[src/rtl/instr_fetch_if.sv]
// Fetch-unit bus: ROM port plus the decoder-facing instruction/redirect signals.
interface instr_fetch_if #(
   parameter int ADDR_W = 8
) ();
   logic [ADDR_W-1:0] rom_addr;
   logic [48:0]       rom_data;
   logic              stall;
   logic              branch;
   logic [ADDR_W-1:0] branch_target;
   logic [48:0]       instruction;
   logic              instr_valid;
   logic [ADDR_W-1:0] instr_pc;
   logic              halted;

   modport master (
      output rom_addr,
      input  rom_data,
      input  stall,
      input  branch,
      input  branch_target,
      output instruction,
      output instr_valid,
      output instr_pc,
      output halted
   );

   modport slave (
      input  rom_addr,
      output rom_data,
      output stall,
      output branch,
      output branch_target,
      input  instruction,
      input  instr_valid,
      input  instr_pc,
      input  halted
   );
endinterface

[src/rtl/instr_fetch.sv]
// Instruction fetch: pc/ROM sequencing, 1-entry skid on stall, branch redirect with squash.
// Define FETCH_HALT_EN to stop fetching on a word whose opcode bits [48:44] are zero.
module instr_fetch #(
   parameter int                ADDR_W   = 8,
   parameter logic [ADDR_W-1:0] RESET_PC = {ADDR_W{1'b0}}
) (
   input  logic          clk,
   input  logic          reset,
   instr_fetch_if.master bus
);

`ifdef FETCH_HALT_EN
   typedef enum logic [1:0] {ST_START = 2'd0, ST_RUN = 2'd1, ST_HALT = 2'd2} state_e;
`else
   typedef enum logic [1:0] {ST_START = 2'd0, ST_RUN = 2'd1} state_e;
`endif

   localparam logic [ADDR_W-1:0] PC_ONE = {{(ADDR_W-1){1'b0}}, 1'b1};

   state_e            state_q, state_d;
   logic [ADDR_W-1:0] pc_q, pc_d;
   logic              rd_valid_q, rd_valid_d;
   logic [ADDR_W-1:0] rd_pc_q, rd_pc_d;
   logic [48:0]       skid_q, skid_d;
   logic              skid_valid_q, skid_valid_d;
   logic [ADDR_W-1:0] skid_pc_q, skid_pc_d;
   logic [48:0]       instr_q, instr_d;
   logic              instr_valid_q, instr_valid_d;
   logic [ADDR_W-1:0] instr_pc_q, instr_pc_d;
   logic              cand_valid_s;
   logic [48:0]       cand_word_s;
   logic [ADDR_W-1:0] cand_pc_s;
`ifdef FETCH_HALT_EN
   logic              halted_q, halted_d;
`endif

   // rd_valid marks the ROM word now on rom_data as a live fetch; a stalled
   // cycle does not count as a fetch because pc is held and re-reads the same address.
   always_comb begin
      state_d       = state_q;
      pc_d          = pc_q;
      rd_valid_d    = 1'b0;
      rd_pc_d       = pc_q;
      skid_d        = skid_q;
      skid_valid_d  = skid_valid_q;
      skid_pc_d     = skid_pc_q;
      instr_d       = instr_q;
      instr_valid_d = instr_valid_q;
      instr_pc_d    = instr_pc_q;
`ifdef FETCH_HALT_EN
      halted_d      = halted_q;
`endif
      cand_valid_s  = skid_valid_q | rd_valid_q;
      if (skid_valid_q) begin
         cand_word_s = skid_q;
         cand_pc_s   = skid_pc_q;
      end else begin
         cand_word_s = bus.rom_data;
         cand_pc_s   = rd_pc_q;
      end

      case (state_q)
         ST_START, ST_RUN: begin
            state_d = ST_RUN;
            if (bus.branch) begin
               pc_d          = bus.branch_target;
               skid_valid_d  = 1'b0;
               instr_valid_d = 1'b0;
            end else if (bus.stall) begin
               if (rd_valid_q) begin
                  skid_d       = bus.rom_data;
                  skid_pc_d    = rd_pc_q;
                  skid_valid_d = 1'b1;
               end else begin
                  skid_valid_d = skid_valid_q;
               end
            end else begin
`ifdef FETCH_HALT_EN
               if (cand_valid_s && (cand_word_s[48:44] == 5'h00)) begin
                  state_d       = ST_HALT;
                  halted_d      = 1'b1;
                  instr_valid_d = 1'b0;
                  skid_valid_d  = 1'b0;
               end else begin
`endif
                  pc_d          = pc_q + PC_ONE;
                  rd_valid_d    = 1'b1;
                  rd_pc_d       = pc_q;
                  skid_valid_d  = 1'b0;
                  instr_valid_d = cand_valid_s;
                  if (cand_valid_s) begin
                     instr_d    = cand_word_s;
                     instr_pc_d = cand_pc_s;
                  end else begin
                     instr_d    = instr_q;
                     instr_pc_d = instr_pc_q;
                  end
`ifdef FETCH_HALT_EN
               end
`endif
            end
         end
`ifdef FETCH_HALT_EN
         ST_HALT: begin
            state_d = ST_HALT;
         end
`endif
         default: begin
            state_d       = ST_START;
            pc_d          = RESET_PC;
            skid_valid_d  = 1'b0;
            instr_valid_d = 1'b0;
         end
      endcase
   end

   // State and output registers, cleared asynchronously by reset.
   always_ff @(posedge clk or negedge reset) begin
      if (!reset) begin
         state_q       <= ST_START;
         pc_q          <= RESET_PC;
         rd_valid_q    <= 1'b0;
         rd_pc_q       <= {ADDR_W{1'b0}};
         skid_q        <= 49'h0;
         skid_valid_q  <= 1'b0;
         skid_pc_q     <= {ADDR_W{1'b0}};
         instr_q       <= 49'h0;
         instr_valid_q <= 1'b0;
         instr_pc_q    <= {ADDR_W{1'b0}};
`ifdef FETCH_HALT_EN
         halted_q      <= 1'b0;
`endif
      end else begin
         state_q       <= state_d;
         pc_q          <= pc_d;
         rd_valid_q    <= rd_valid_d;
         rd_pc_q       <= rd_pc_d;
         skid_q        <= skid_d;
         skid_valid_q  <= skid_valid_d;
         skid_pc_q     <= skid_pc_d;
         instr_q       <= instr_d;
         instr_valid_q <= instr_valid_d;
         instr_pc_q    <= instr_pc_d;
`ifdef FETCH_HALT_EN
         halted_q      <= halted_d;
`endif
      end
   end

   assign bus.rom_addr    = pc_q;
   assign bus.instruction = instr_q;
   assign bus.instr_valid = instr_valid_q;
   assign bus.instr_pc    = instr_pc_q;
`ifdef FETCH_HALT_EN
   assign bus.halted      = halted_q;
`else
   assign bus.halted      = 1'b0;
`endif

endmodule

[src/flat_wrapper.sv]
// flat-port wrapper written by rule: the top's interface ports become plain ports
module instr_fetch_flat 
#(
   parameter int                ADDR_W   = 8,
   parameter logic [ADDR_W-1:0] RESET_PC = {ADDR_W{1'b0}}
)
  (clk, reset, bus_rom_addr, bus_rom_data, bus_stall, bus_branch, bus_branch_target, bus_instruction, bus_instr_valid, bus_instr_pc, bus_halted);
  instr_fetch_if #(.ADDR_W(ADDR_W)) bus_i ();
  input  logic clk;
  input  logic reset;
  output wire logic [$bits(bus_i.rom_addr)-1:0] bus_rom_addr;
  input wire logic [$bits(bus_i.rom_data)-1:0] bus_rom_data;
  input wire logic [$bits(bus_i.stall)-1:0] bus_stall;
  input wire logic [$bits(bus_i.branch)-1:0] bus_branch;
  input wire logic [$bits(bus_i.branch_target)-1:0] bus_branch_target;
  output wire logic [$bits(bus_i.instruction)-1:0] bus_instruction;
  output wire logic [$bits(bus_i.instr_valid)-1:0] bus_instr_valid;
  output wire logic [$bits(bus_i.instr_pc)-1:0] bus_instr_pc;
  output wire logic [$bits(bus_i.halted)-1:0] bus_halted;
  assign bus_rom_addr = bus_i.rom_addr;
  assign bus_i.rom_data = bus_rom_data;
  assign bus_i.stall = bus_stall;
  assign bus_i.branch = bus_branch;
  assign bus_i.branch_target = bus_branch_target;
  assign bus_instruction = bus_i.instruction;
  assign bus_instr_valid = bus_i.instr_valid;
  assign bus_instr_pc = bus_i.instr_pc;
  assign bus_halted = bus_i.halted;
  instr_fetch #(.ADDR_W(ADDR_W), .RESET_PC(RESET_PC)) u_core (.clk(clk), .reset(reset), .bus(bus_i));
endmodule
[config.mk]
export PLATFORM = asap7
export DESIGN_NAME = instr_fetch_flat
export DESIGN_NICKNAME = d
export VERILOG_FILES = /design/src/rtl/instr_fetch_if.sv /design/src/rtl/instr_fetch.sv /design/src/flat_wrapper.sv
export SDC_FILE = /design/constraint.sdc
export NUM_CORES = 1
export LEC_CHECK = 0
export BUFFER_PORTS_ARGS = -buffer_cell BUFx2_ASAP7_75t_R
export CORE_ASPECT_RATIO = 0.75
export CORE_MARGIN = 0.75
export CORE_UTILIZATION = 50
export CORNER = WC
export CTS_CLUSTER_DIAMETER = 5
export CTS_CLUSTER_SIZE = 40
export DETAILED_ROUTE_END_ITERATION = 10
export MAX_ROUTING_LAYER = M5
export PLACE_DENSITY = 0.76
export SLEW_MARGIN = 0
export SYNTH_ARGS = -nofsm -noshare
export SYNTH_HDL_FRONTEND = slang
export SYNTH_SLANG_ARGS = --single-unit
[constraint.sdc]
# times in ps, capacitances in fF
create_clock -name clk -period 320 [get_ports clk]
set_clock_uncertainty 5 [all_clocks]
set_input_delay 80 -clock clk [delete_from_list [all_inputs] [get_ports clk]]
set_output_delay 80 -clock clk [all_outputs]
set_load 5 [all_outputs]
======== Word-level counts from Yosys, hierarchy flattened ========
Cells that the tools add are included.
cells by class
  add/subtract/negate cells ............... 1
  divide/modulo/power cells ............... 0
  reductions and logical operators ........ 4
  $mul .................................... 0
  shifts and indexed selects .............. 0
  equal/unequal tests ..................... 3
  bitwise gates (word level) .............. 3
  muxes and demuxes ....................... 16
  order comparisons ....................... 0
operator list
  cell                                                             count
  49-bit 2-to-1 mux                                                1
  8-bit 2-to-1 mux                                                 4
  1-bit 2-to-1 mux                                                 11
  8-bit by 1-bit adder with 8-bit output, second input constant    1
  4-bit AND reduction                                              2
  4-bit by 3-bit != test with 1-bit output, second input constant  1
  3-bit != test, second input constant                             1
  2-bit zero test                                                  1
  1-bit inverter                                                   2
  2-bit OR reduction                                               1
  1-bit == test, second input constant                             1
  1-bit bitwise OR                                                 1
word-level totals
  bits in read-only memories .............. 0
  latch bits .............................. 0
  register bits after elaboration ......... 134
  bits in writable memories ............... 0
  memories kept ........................... 0
  input bits .............................. 61

======== Depth between registers and ports, before layout ========
Gate-level depths: netlist (run 1).
  depth after elaboration ................. 4
  mapped depth ............................ 5

======== Worst setup path before layout (run 1) ========
OpenSTA, ideal clock, no wires.
  path kind ............................... reg-to-reg
  start point ............................. reg u_core.rd_valid_q
  end point ............................... reg u_core.skid_q[0]
  arrival ................................. 317.2 ps
  path slack .............................. -36.2 ps
  required time ........................... 281.0 ps
  library setup time ...................... 34.0 ps
  period minus slack after synthesis ...... 356.2 ps
  stages on the path, launching flop included .. 6
  buffers on the path ..................... 2
  cell sequence ........................... DFFASRHQNx1 > INVx1 > BUFx3 > BUFx2 > AND3x1 > OA21x2
between the ends
  longest elaborated chain between the ends .. 1
ends and longest elaborated chain
  item                                  line                RTL
  from (decl)                           instr_fetch.sv:22   logic rd_valid_q, rd_valid_d;
  from (signal assigned)                instr_fetch.sv:136  rd_valid_q <= rd_valid_d;
  4-bit AND reduction (no source line)  --
  to (signal assigned)                  instr_fetch.sv:138  skid_q <= skid_d;
  to (decl)                             instr_fetch.sv:24   logic [48:0] skid_q, skid_d;
No other way between the ends.
A chain may end at the register's enable or synchronous reset.

======== Final worst setup path (run 1) ========
  start point ............................. reg u_core.pc_q[1] (netlist: u_core.bus.rom_addr[1])
  end point ............................... out bus_rom_addr[1]
RTL lines
  item                    line                RTL
  from (decl)             instr_fetch.sv:21   logic [ADDR_W-1:0] pc_q, pc_d;
  from (signal assigned)  instr_fetch.sv:135  pc_q <= pc_d;
  to (decl)               flat_wrapper.sv:11  output wire logic [$bits(bus_i.rom_addr)-1:0] bus_rom_addr;
No word-level cell between the ends.

==> results of run 1 <==
[layout make-up]
| type | count | area [µm²] | area share, % |
|---|---|---|---|
| sequential | 133 | 50.4 | 35.6 |
| multi-input combinational | 326 | 36.0 | 25.4 |
| tap | 86 | 2.51 | 1.77 |
| clock buffer | 27 | 4.80 | 3.39 |
| clock inverter | 5 | 0.423 | 0.299 |
| tie | 134 | 5.86 | 4.14 |
| timing repair buffer | 339 | 35.8 | 25.3 |
| inverter | 128 | 5.82 | 4.11 |
[registers in the layout, summed over array words and instances (netlist names)]
signal	count
u_core.skid_valid_q	1
u_core.bus.instruction	49
u_core.rd_valid_q	1
u_core.rd_pc_q	8
u_core.bus.instr_pc	8
u_core.bus.instr_valid	1
u_core.bus.rom_addr	8
u_core.skid_q	49
u_core.skid_pc_q	8
[cells by family (layout without fill, tap and decap cells)]
kind of cell | Yosys count | in the layout
AOI/OAI and AO/OA | 184 | 184
buffers and inverters | 181 | 499
and+or+nand+nor | 139 | 139
DFF | 133 | 133
xor gates and xnor gates | 3 | 3
other | 2 | 134
[critical path, cell delays in order, from the launching register on]
cell,delay (ps)
DFFASRHQNx1,96
BUFx3,39
INVx2,14
BUFx6f,28
[per-layer routing]
layer | vias up | track usage, %
M5 | 0 | 2.35
M2 | 4263 | 30.9
M4 | 73 | 3.82
M7 | - | -
M1 | 2872 | -
M6 | 0 | -
M3 | 660 | 23.5
[path summary, 6_finish.rpt]
path,cells after the start,slack [ps],end,from
min in group asynchronous,3,12,u_core.bus.instruction[19]$_DFFE_PN0P_,reset
worst max-delay path,3,-65,bus_rom_addr[1],u_core.bus.rom_addr[1]$_DFFE_PN0P_
worst max register to register,7,-52,u_core.bus.instruction[23]$_DFFE_PN0P_,u_core.skid_valid_q$_DFFE_PN0P_
max in group asynchronous,4,171,u_core.skid_q[42]$_DFFE_PN0P_,reset
worst min-delay path,3,5,u_core.skid_q[9]$_DFFE_PN0P_,bus_rom_data[9]
worst min register to register,1,79,u_core.skid_pc_q[4]$_DFFE_PN0P_,u_core.skid_pc_q[4]$_DFFE_PN0P_
[metrics by stage]
step / hold slack [ps] / total power, mW
5_1_grt: 0.318 / 1.33
6_report: 4.90 / 1.29
3_3_place_gp: 78.1 / 0.782
2_1_floorplan: 46.8 / 0.694
3_5_place_dp: 78.7 / 0.786
4_1_cts: 1.37 / 1.26
[placed cells by master (no fill, tap or decap), types with 2 or more instances in the layout]
| cell | n |
|---|---|
| AND2x2 | 4 |
| AND3x1 | 2 |
| AND4x1 | 55 |
| AO21x1 | 58 |
| AO31x2 | 4 |
| AOI21x1 | 55 |
| BUFx10 | 19 |
| BUFx12f | 36 |
| BUFx2 | 186 |
| BUFx3 | 78 |
| BUFx6f | 41 |
| BUFx8 | 3 |
| DFFASRHQNx1 | 133 |
| INVx1 | 121 |
| INVx2 | 4 |
| INVx3 | 4 |
| INVx4 | 2 |
| NAND2x1 | 32 |
| NAND2x2 | 29 |
| NOR2x1 | 2 |
| NOR2x2 | 3 |
| OA211x2 | 55 |
| OA21x2 | 3 |
| OAI21x1 | 4 |
| OR2x2 | 2 |
| OR3x1 | 3 |
| OR4x1 | 5 |
| TIEHIx1 | 133 |
| XNOR2x2 | 2 |
[cell usage after synthesis, types with 5 or more instances]
cell type	number	area, µm²
AO21x1	58	5.07
DFFASRHQNx1	133	50.4
OA211x2	55	6.42
AOI21x1	55	6.42
BUFx3	9	0.787
BUFx2	43	3.13
OR4x1	5	0.510
INVx1	128	5.60
AND4x1	55	5.61
NAND2x1	61	5.34
[power by group through the flow]
stage / sequential [mW] / clock, mW / combinational [mW]
6_report: 0.477 / 0.394 / 0.418
5_1_grt: 0.481 / 0.410 / 0.435
4_1_cts: 0.476 / 0.394 / 0.387
3_5_place_dp: 0.490 / 0 / 0.296
3_3_place_gp: 0.490 / 0 / 0.292
2_1_floorplan: 0.483 / 0 / 0.211
[repair_timing]
item,CTS,global route
hold endpoints to repair,40,8
endpoints found under the setup margin,179,187
gates resized for setup,223,50
pin swaps,92,33
hold buffers,7,8
cloned,23,5
setup buffers,85,42
==> metrics, run 1 <==
Die Wd 17.4 µm; number of fill cells in the layout 767; number of cells in the finished layout apart from fillers 1178; kind of critical path flip-flop to primary output; pin slew with the least headroom to its limit 150 ps; RePlAce Congestion 0.606; IO Port Bufs 126; M3 Wirelength 1.17 mm; vertical die dimension 13.4 µm; achievable clock frequency 2600 MHz; leakage power summed over all cells 1680 nW; post-synthesis cell area 94.3 µm²; clock latency on the worst-skew pair 123 ps; initial core utilization 51.3%; clock transition at the register clock pins on the worst setup and hold paths after CTS 22 ps; DIE AREA 232 µm²; max-capacitance violation count 0; portion of total power attributed to sequential cells 37.0%; switching share of power 31.8%; post-synthesis xor/xnor area fraction 0.510%; number of buffers on the longest clock path 2; maximum net fanout on the critical path 2; Cells after Synth 642; GRT overflow 0; largest family of logic cells by synthesized area compound AO/OA/AOI/OAI gates; via count of the first global-routing pass 7110; final setup margin -65.0 ps; max_slew headroom 53.1%; WL M4 319 µm; uppermost signal routing layer after detailed routing M5; Clock Power Share 30.5%; net total in the final layout 1140; proportion of register bits with asynchronous set or reset after synthesis 100%; post-route cell area 142 µm²; pin count of the biggest net entering global routing 38; detailed-route wire length 2.39 mm; failing checks negative setup slack; Post-Place Worst Slack -31.3 ps; internal power summed over all cells 878 µW; post-synthesis share of cell area spent on and, or, nand and nor gates 13.9%; startpoint type of the worst setup path flip-flop; number of CTS-inserted buffers 17; proportion of layout cells with a drive suffix above 1 44.4%; row count 43; Antenna Nets Post-Route 0; total power divided by cell area 9110 nW/µm²; total negative slack for setup checks -7118 ps; routed len/inst 2.03 µm; TritonCTS clock tree done; number of failing hold endpoints at the final stage 0; synthesized-area fraction occupied by adder cells 0%; register area share after synthesis 53.5%; First-pass DRT Iterations 4; share of the clock period used by the worst path 120%; net switching power figure 410 µW; most used flip-flop cell after synthesis DFFASRHQNx1; post-synthesis average cell area 0.147 µm²; outcome complete, but fails checks; cell at the root of the clock tree BUFx4; number of synthesized register bits 133; Setup crit end kind primary output; standard cell core area 184 µm²; sum of net half-perimeters after detailed placement 1.35 mm; number of DRC violations after detailed routing 0; setup repair after global routing missed its margin true; synthesis-to-layout area growth 50.1%; wire length of the first global-routing pass 3.63 mm; power share of the combinational group 32.4%; Via-to-Cell Ratio 6.68; Inst Count DP 985; maximum level of the CTS H-tree 4; Synth warnings 1; fraction of the mapped netlist area in compound gates 21.8%; Max VDD drop 0.00660 V; total via count after detailed routing 7868; sink count of the clock tree 133; max-slew violations 0; minimum clock period 385 ps; data arrival at the endpoint of the critical path 300 ps; number of ports placed on the die boundary 128; all-layer global routing usage 16.0%; number of DRC markers in iteration 0 196; fraction of the core area covered by cells at the end of the flow 77.0%; WP data required 235 ps; class of the tightest hold or removal check input port to flip-flop; setup violators final 187; routed length on M2 853 µm; number of antenna cells inserted 0; number of distinct library cell variants in the gate-level netlist after synthesis 30; post-placement cell area 113 µm²
(Power assumes the default switching activity.)
==> inputs of run 2 (changes only) <==
- ABC_AREA: unset -> 1
- CORE_MARGIN: 0.75 -> 1.2
- CTS_CLUSTER_DIAMETER: 5 -> 25
- PLACE_DENSITY: 0.76 -> 0.77
==> run 2 against run 1 <==
The run still ends with negative setup slack unresolved. Sequential power shrank 2%. Critical path type unchanged. Synthesized cell count shrank 1.7%. Critical endpoint is now bus_rom_addr[0]. Clock power grew 5%. Largest cell class unchanged. Largest power group unchanged. Cell count is essentially flat. Routed wire length shrank 5.1%.
==> metrics, run 2 <==
all-layer global routing usage 13.9% (was 16.0%); Cell Chain, Critical Path BUFx3, INVx3, BUFx6f (was BUFx3, INVx2, BUFx6f); setup violators final 123 (was 187); number of distinct library cell variants in the gate-level netlist after synthesis 22 (was 30); minimum clock period 384 ps (was 385 ps); top cell type by total area after synthesis DFFASRHQNx1 (unchanged); proportion of register bits with asynchronous set or reset after synthesis 100% (unchanged); number of failing hold endpoints at the final stage 0 (unchanged); overall power of the completed layout 1.32 mW (was 1.29 mW); pin slew with the least headroom to its limit 130 ps (was 150 ps); failing checks negative setup slack (unchanged); total via count after detailed routing 7450 (was 7868); GR M2 Demand/Resource 25.0% (was 30.9%); DIE AREA 258 µm² (was 232 µm²); Worst Hold Margin 6.66 ps (was 4.90 ps); total power divided by cell area 9280 nW/µm² (was 9110 nW/µm²); max-slew violations 0 (unchanged); number of CTS-inserted buffers 17 (unchanged); post-synthesis average cell area 0.148 µm² (was 0.147 µm²); share of Yosys cell area claimed by the top area cell type 54.2% (was 53.5%); fraction of the core area covered by cells at the end of the flow 78.5% (was 77.0%); achievable clock frequency 2600 MHz (about the same); synthesis-to-layout area growth 53.3% (was 50.1%); number of fill cells in the layout 724 (was 767); M3 usage 21.1% (was 23.5%); number of antenna cells inserted 0 (unchanged); via count of the first global-routing pass 6958 (was 7110); post-route cell area 143 µm² (was 142 µm²); Inst Count DP 985 (unchanged); number of buffers on the longest clock path 2 (unchanged); clock transition at the register clock pins on the worst setup and hold paths after CTS 22 ps (about the same); sink count of the clock tree 133 (unchanged); net total in the final layout 1139 (was 1140); most frequent cells in the layout BUFx2 (199), DFFASRHQNx1 (133), TIEHIx1 (133) (was BUFx2 (186), DFFASRHQNx1 (133), TIEHIx1 (133)); Most Used Layer, Global Route M2 (unchanged); share of the clock period used by the worst path 120% (about the same); maximum level of the CTS H-tree 4 (unchanged); number of DRC violations after detailed routing 0 (unchanged); setup repair after global routing missed its margin true (unchanged); routed len/inst 1.92 µm (was 2.03 µm); maximum net fanout on the critical path 2 (unchanged); grt M4 use 3.45% (was 3.82%); data arrival at the endpoint of the critical path 299 ps (was 300 ps); most instantiated cells after synthesis DFFASRHQNx1 (133), NOR2x1 (112), AO21x1 (110) (was DFFASRHQNx1 (133), INVx1 (128), NAND2x1 (61)); pin count of the biggest net entering global routing 30 (was 38); TritonCTS clock tree done (unchanged); Critical path buffers and inverters 3 (unchanged); number of DRC markers in iteration 0 95 (was 196); proportion of layout cells with a drive suffix above 1 47.5% (was 44.4%); sum of net half-perimeters after detailed placement 1.34 mm (was 1.35 mm); most used standard cell by instance count after synthesis DFFASRHQNx1 (unchanged); Antenna Nets Post-Route 0 (unchanged); number of cells in the finished layout apart from fillers 1177 (was 1178); post-placement cell area 113 µm² (about the same); Cells after Synth 631 (was 642); GRT overflow 0 (unchanged); cell at the root of the clock tree BUFx4 (unchanged); number of synthesized register bits 133 (unchanged); cells taking the most area after synthesis DFFASRHQNx1 (54%), NOR2x1 (11%), AO21x1 (10%) (was DFFASRHQNx1 (53%), AOI21x1 (6.8%), OA211x2 (6.8%)); WP data required 235 ps (about the same); vertical die dimension 14.2 µm (was 13.4 µm); standard cell core area 182 µm² (was 184 µm²); number of ports placed on the die boundary 128 (unchanged); detailed-route wire length 2.27 mm (was 2.39 mm); initial core utilization 51.2% (was 51.3%); outcome complete, but fails checks (unchanged); delay of the slowest cell on the worst path 95 ps (was 96 ps); clock latency on the worst-skew pair 123 ps (about the same); row count 43 (unchanged); max-capacitance violation count 0 (unchanged); post-synthesis cell area 93.1 µm² (was 94.3 µm²); leakage power summed over all cells 1680 nW (about the same); cell type group with the largest total delay on the critical path flip-flops (unchanged); Synth warnings 1 (unchanged); startpoint type of the worst setup path flip-flop (unchanged); Post-Place Worst Slack -19.0 ps (was -31.3 ps); most frequent standard cell in the layout excluding fill and tap cells BUFx2 (unchanged); wire length of the first global-routing pass 3.48 mm (was 3.63 mm); RePlAce Congestion 0.576 (was 0.606); slowest CP cell DFFASRHQNx1 (unchanged); total negative slack for setup checks -4999 ps (was -7118 ps); IO Port Bufs 126 (unchanged); Via-to-Cell Ratio 6.33 (was 6.68); register area share after synthesis 54.2% (was 53.5%); most used flip-flop cell after synthesis DFFASRHQNx1 (unchanged); max_slew headroom 59.4% (was 53.1%); Max VDD drop 0.00738 V (was 0.00660 V); final setup margin -63.9 ps (was -65.0 ps); kind of critical path flip-flop to primary output (unchanged); Setup crit end kind primary output (unchanged); class of the tightest hold or removal check input port to flip-flop (unchanged); Die Wd 18.2 µm (was 17.4 µm); First-pass DRT Iterations 4 (unchanged)
==> run 2: what timing repair did <==
item                       4_1_cts  5_1_grt
pin swaps                       25       41
setup endpoints to repair      123      160
setup buffers                   64       19
cloned                          21        3
resized for setup              213       59
hold endpoints to repair        70        0
hold buffers                    54        0
==> run 2: path summary, 6_finish.rpt <==
kind,start,end,slack (ps),cells after the start
worst min-delay path,bus_branch_target[7],u_core.bus.rom_addr[7]$_DFFE_PN0P_,7,4
worst max register to register,u_core.skid_valid_q$_DFFE_PN0P_,u_core.bus.instruction[29]$_DFFE_PN0P_,-49,7
min in group asynchronous,reset,u_core.bus.instruction[18]$_DFFE_PN0P_,11,3
max in group asynchronous,reset,u_core.skid_q[15]$_DFFE_PN0P_,230,3
worst min register to register,u_core.rd_pc_q[1]$_DFF_PN0_,u_core.skid_pc_q[1]$_DFFE_PN0P_,94,2
worst max-delay path,u_core.bus.rom_addr[0]$_DFFE_PN0P_,bus_rom_addr[0],-64,3
==> run 2: cell families (layout without fill, tap and decap cells) <==
| logic type | after synthesis | after routing | share of synthesized area (%) |
|---|---|---|---|
| other | 2 | 134 | 0.0940 |
| AND/OR/NAND/NOR | 181 | 182 | 17.3 |
| buffers and inverters | 119 | 446 | 7.42 |
| AO/OA/AOI/OAI | 193 | 193 | 20.5 |
| flip-flops | 133 | 133 | 54.2 |
| XOR/XNOR | 3 | 3 | 0.517 |
==> run 2: layout make-up <==
| type | instances | area [µm²] | share of cell area [%] |
|---|---|---|---|
| Inverter | 78 | 3.57 | 2.50 |
| Clock inverter | 4 | 0.335 | 0.235 |
| Multi-Input combinational cell | 378 | 40.1 | 28.1 |
| Tie cell | 134 | 5.86 | 4.11 |
| Clock buffer | 28 | 5.13 | 3.60 |
| Sequential cell | 133 | 50.4 | 35.3 |
| Tap cell | 86 | 2.51 | 1.76 |
| Timing Repair Buffer | 336 | 34.8 | 24.4 |
==> run 2: tightest hold or removal path: cells and delay by family <==
kind	cells	cell delay [ps]
simple gates	1	13
buf+inv	2	50
compound gates	1	14
==> run 2: power by group <==
group	total, mW	switching [mW]	internal, mW
registers	0.468	0.0406	0.427
clock network	0.412	0.152	0.259
logic	0.445	0.228	0.216
total	1.32	0.421	0.902
==> run 2: layer usage <==
metal	routed length (µm)	part of all wire [%]
M2	801	35
M6	0	0
M5	77	3.4
M4	273	12
M3	1110	49
M7	0	0
==> inputs of run 3 (changes only) <==
- HOLD_SLACK_MARGIN: unset -> 10.0
==> run 3 against run 2 <==
The flow still finishes with violations (negative setup slack). Utilization rose by 1.3 points. Register-to-register slack got worse by 6 ps. Sequential power about the same. Setup slack got worse by 0.97 ps. Die area unchanged. Via count up 2.4%. Flip-flop and latch count stayed put. Non-clock buffer count increased by 32. Maximum frequency fell by 0.25%. Critical path depth did not move. Largest power group unchanged.
==> metrics, run 3 (synthesis results as in run 2) <==
First-pass DRT Iterations 3 (was 4); Post-Place Worst Slack -19.0 ps (unchanged); number of CTS-inserted buffers 17 (unchanged); class of the tightest hold or removal check input port to flip-flop (unchanged); number of antenna cells inserted 0 (unchanged); row count 43 (unchanged); max-slew violations 0 (unchanged); via count of the first global-routing pass 7059 (was 6958); setup repair after global routing missed its margin true (unchanged); internal power summed over all cells 908 µW (was 902 µW); routed len/inst 1.95 µm (was 1.92 µm); share of the clock period used by the worst path 120% (about the same); Via-to-Cell Ratio 6.31 (was 6.33); GRT overflow 0 (unchanged); net switching power figure 425 µW (was 421 µW); slowest CP cell DFFASRHQNx1 (unchanged); cell at the root of the clock tree BUFx4 (unchanged); total power divided by cell area 9190 nW/µm² (was 9280 nW/µm²); outcome complete, but fails checks (unchanged); overall power of the completed layout 1.33 mW (was 1.32 mW); total via count after detailed routing 7631 (was 7450); max-capacitance violation count 0 (unchanged); clock latency on the worst-skew pair 123 ps (about the same); Die Wd 18.2 µm (unchanged); Max VDD drop 0.00757 V (was 0.00738 V); sum of net half-perimeters after detailed placement 1.34 mm (unchanged); DIE AREA 258 µm² (unchanged); most frequent cells in the layout BUFx2 (231), DFFASRHQNx1 (133), TIEHIx1 (133) (was BUFx2 (199), DFFASRHQNx1 (133), TIEHIx1 (133)); most frequent standard cell in the layout excluding fill and tap cells BUFx2 (unchanged); Setup crit end kind primary output (unchanged); delay of the slowest cell on the worst path 94 ps (was 95 ps); net total in the final layout 1171 (was 1139); clock transition at the register clock pins on the worst setup and hold paths after CTS 23 ps (was 22 ps); detailed-route wire length 2.36 mm (was 2.27 mm); RePlAce Congestion 0.576 (unchanged); failing checks negative setup slack (unchanged); maximum net fanout on the critical path 2 (unchanged); Cell Chain, Critical Path BUFx3, INVx3, BUFx6f (unchanged); fraction of the core area covered by cells at the end of the flow 79.8% (was 78.5%); WP data required 235 ps (about the same); number of failing hold endpoints at the final stage 0 (unchanged); Inst Count DP 985 (unchanged); total number of cells along the worst setup path 3 (unchanged); number of DRC violations after detailed routing 0 (unchanged); maximum level of the CTS H-tree 4 (unchanged); achievable clock frequency 2600 MHz (about the same); Critical path buffers and inverters 3 (unchanged); synthesis-to-layout area growth 55.9% (was 53.3%); Clock Power Share 30.8% (was 31.1%); max_slew headroom 58.9% (was 59.4%); final setup margin -64.9 ps (was -63.9 ps); leakage power summed over all cells 1710 nW (was 1680 nW); sink count of the clock tree 133 (unchanged); reg2reg path depth 7 (unchanged); number of DRC markers in iteration 0 130 (was 95); setup violators final 123 (unchanged); kind of critical path flip-flop to primary output (unchanged); pin slew with the least headroom to its limit 132 ps (was 130 ps); startpoint type of the worst setup path flip-flop (unchanged); Antenna Nets Post-Route 0 (unchanged); data arrival at the endpoint of the critical path 300 ps (was 299 ps); IO Port Bufs 126 (unchanged); proportion of layout cells with a drive suffix above 1 49.1% (was 47.5%); number of buffers on the longest clock path 2 (unchanged); number of instances on the worst hold path 3 (was 4); pin count of the biggest net entering global routing 30 (unchanged); standard cell core area 182 µm² (unchanged); uppermost signal routing layer after detailed routing M5 (unchanged); minimum clock period 385 ps (was 384 ps); number of cells in the finished layout apart from fillers 1209 (was 1177); number of ports placed on the die boundary 128 (unchanged); cell type group with the largest total delay on the critical path flip-flops (unchanged); portion of total power attributed to sequential cells 35.1% (was 35.3%); all-layer global routing usage 14.0% (was 13.9%); WL M4 294 µm (was 273 µm); initial core utilization 51.2% (unchanged); M3 Wirelength 1.19 mm (was 1.11 mm); TritonCTS clock tree done (unchanged); routed length on M2 791 µm (was 801 µm); power share of the combinational group 34.1% (was 33.6%); switching share of power 31.9% (was 31.8%); vertical die dimension 14.2 µm (unchanged); wire length of the first global-routing pass 3.52 mm (was 3.48 mm)
run 3: cell types whose count changed in the layout (fill, tap and decap cells not counted):
| cell | delta |
|---|---|
| BUFx2 | +32 |
| BUFx3 | -1 |
| BUFx6f | +1 |
| INVx1 | -1 |
| INVx2 | +1 |
run 3: worst paths after layout:
path | start | to | slack (ps)
hold reg to reg | u_core.rd_pc_q[1]$_DFF_PN0_ | u_core.skid_pc_q[1]$_DFFE_PN0P_ | 95
max in group asynchronous | reset | u_core.skid_q[22]$_DFFE_PN0P_ | 207
setup reg to reg | u_core.skid_valid_q$_DFFE_PN0P_ | u_core.bus.instruction[22]$_DFFE_PN0P_ | -56
hold / removal | bus_rom_data[31] | u_core.skid_q[31]$_DFFE_PN0P_ | 13
setup / recovery | u_core.bus.rom_addr[0]$_DFFE_PN0P_ | bus_rom_addr[0] | -65
min in group asynchronous | reset | u_core.bus.instruction[18]$_DFFE_PN0P_ | 33
run 3: repair_timing:
action | CTS | global route
hold endpoints to repair | 74 | 22
setup endpoints to repair | 123 | 159
hold buffers | 69 | 14
pin swaps | 25 | 42
cloned | 21 | 3
setup buffers | 64 | 22
resized for setup | 213 | 62
run 3: layout make-up:
cell class	instances	area [µm²]
Timing Repair Buffer	368	37.2
Clock buffer	28	5.13
Tie cell	134	5.86
Multi-Input combinational cell	378	40.1
Fill cell	696	36.7
Clock inverter	4	0.335
Tap cell	86	2.51
Inverter	78	3.59
Sequential cell	133	50.4
run 3: routing by layer:
metal	track usage, %	up-vias
M7	-	-
M6	-	0
M5	2.70	0
M4	3.52	82
M3	21.5	572
M2	25.0	4156
M1	-	2821
run 3: power groups by stage:
stage          Clock (mW)  Sequential, mW  Combinational, mW
2_1_floorplan           0           0.468              0.245
3_3_place_gp            0           0.472              0.331
3_5_place_dp            0           0.473              0.335
4_1_cts             0.411           0.466              0.425
5_1_grt             0.426           0.472              0.473
6_report            0.411           0.468              0.455
run 3: worst register-to-register path, stage delays in order (launching register included):
cell	delay (ps)
DFFASRHQNx1	103
BUFx3	42
NAND2x2	20
NAND2x2	40
BUFx12f	47
BUFx12f	40
NOR2x2	15
AO21x1	30
run 3: through the flow:
step	hold slack [ps]	TNS, ps	instance area (µm²)
floorplan	46.8	-7.33	99.2
global placement	88.7	-756	113
detailed placement	88.5	-1006	113
CTS	10.1	-4716	139
global route	8.99	-6322	145
finish	12.9	-5095	145
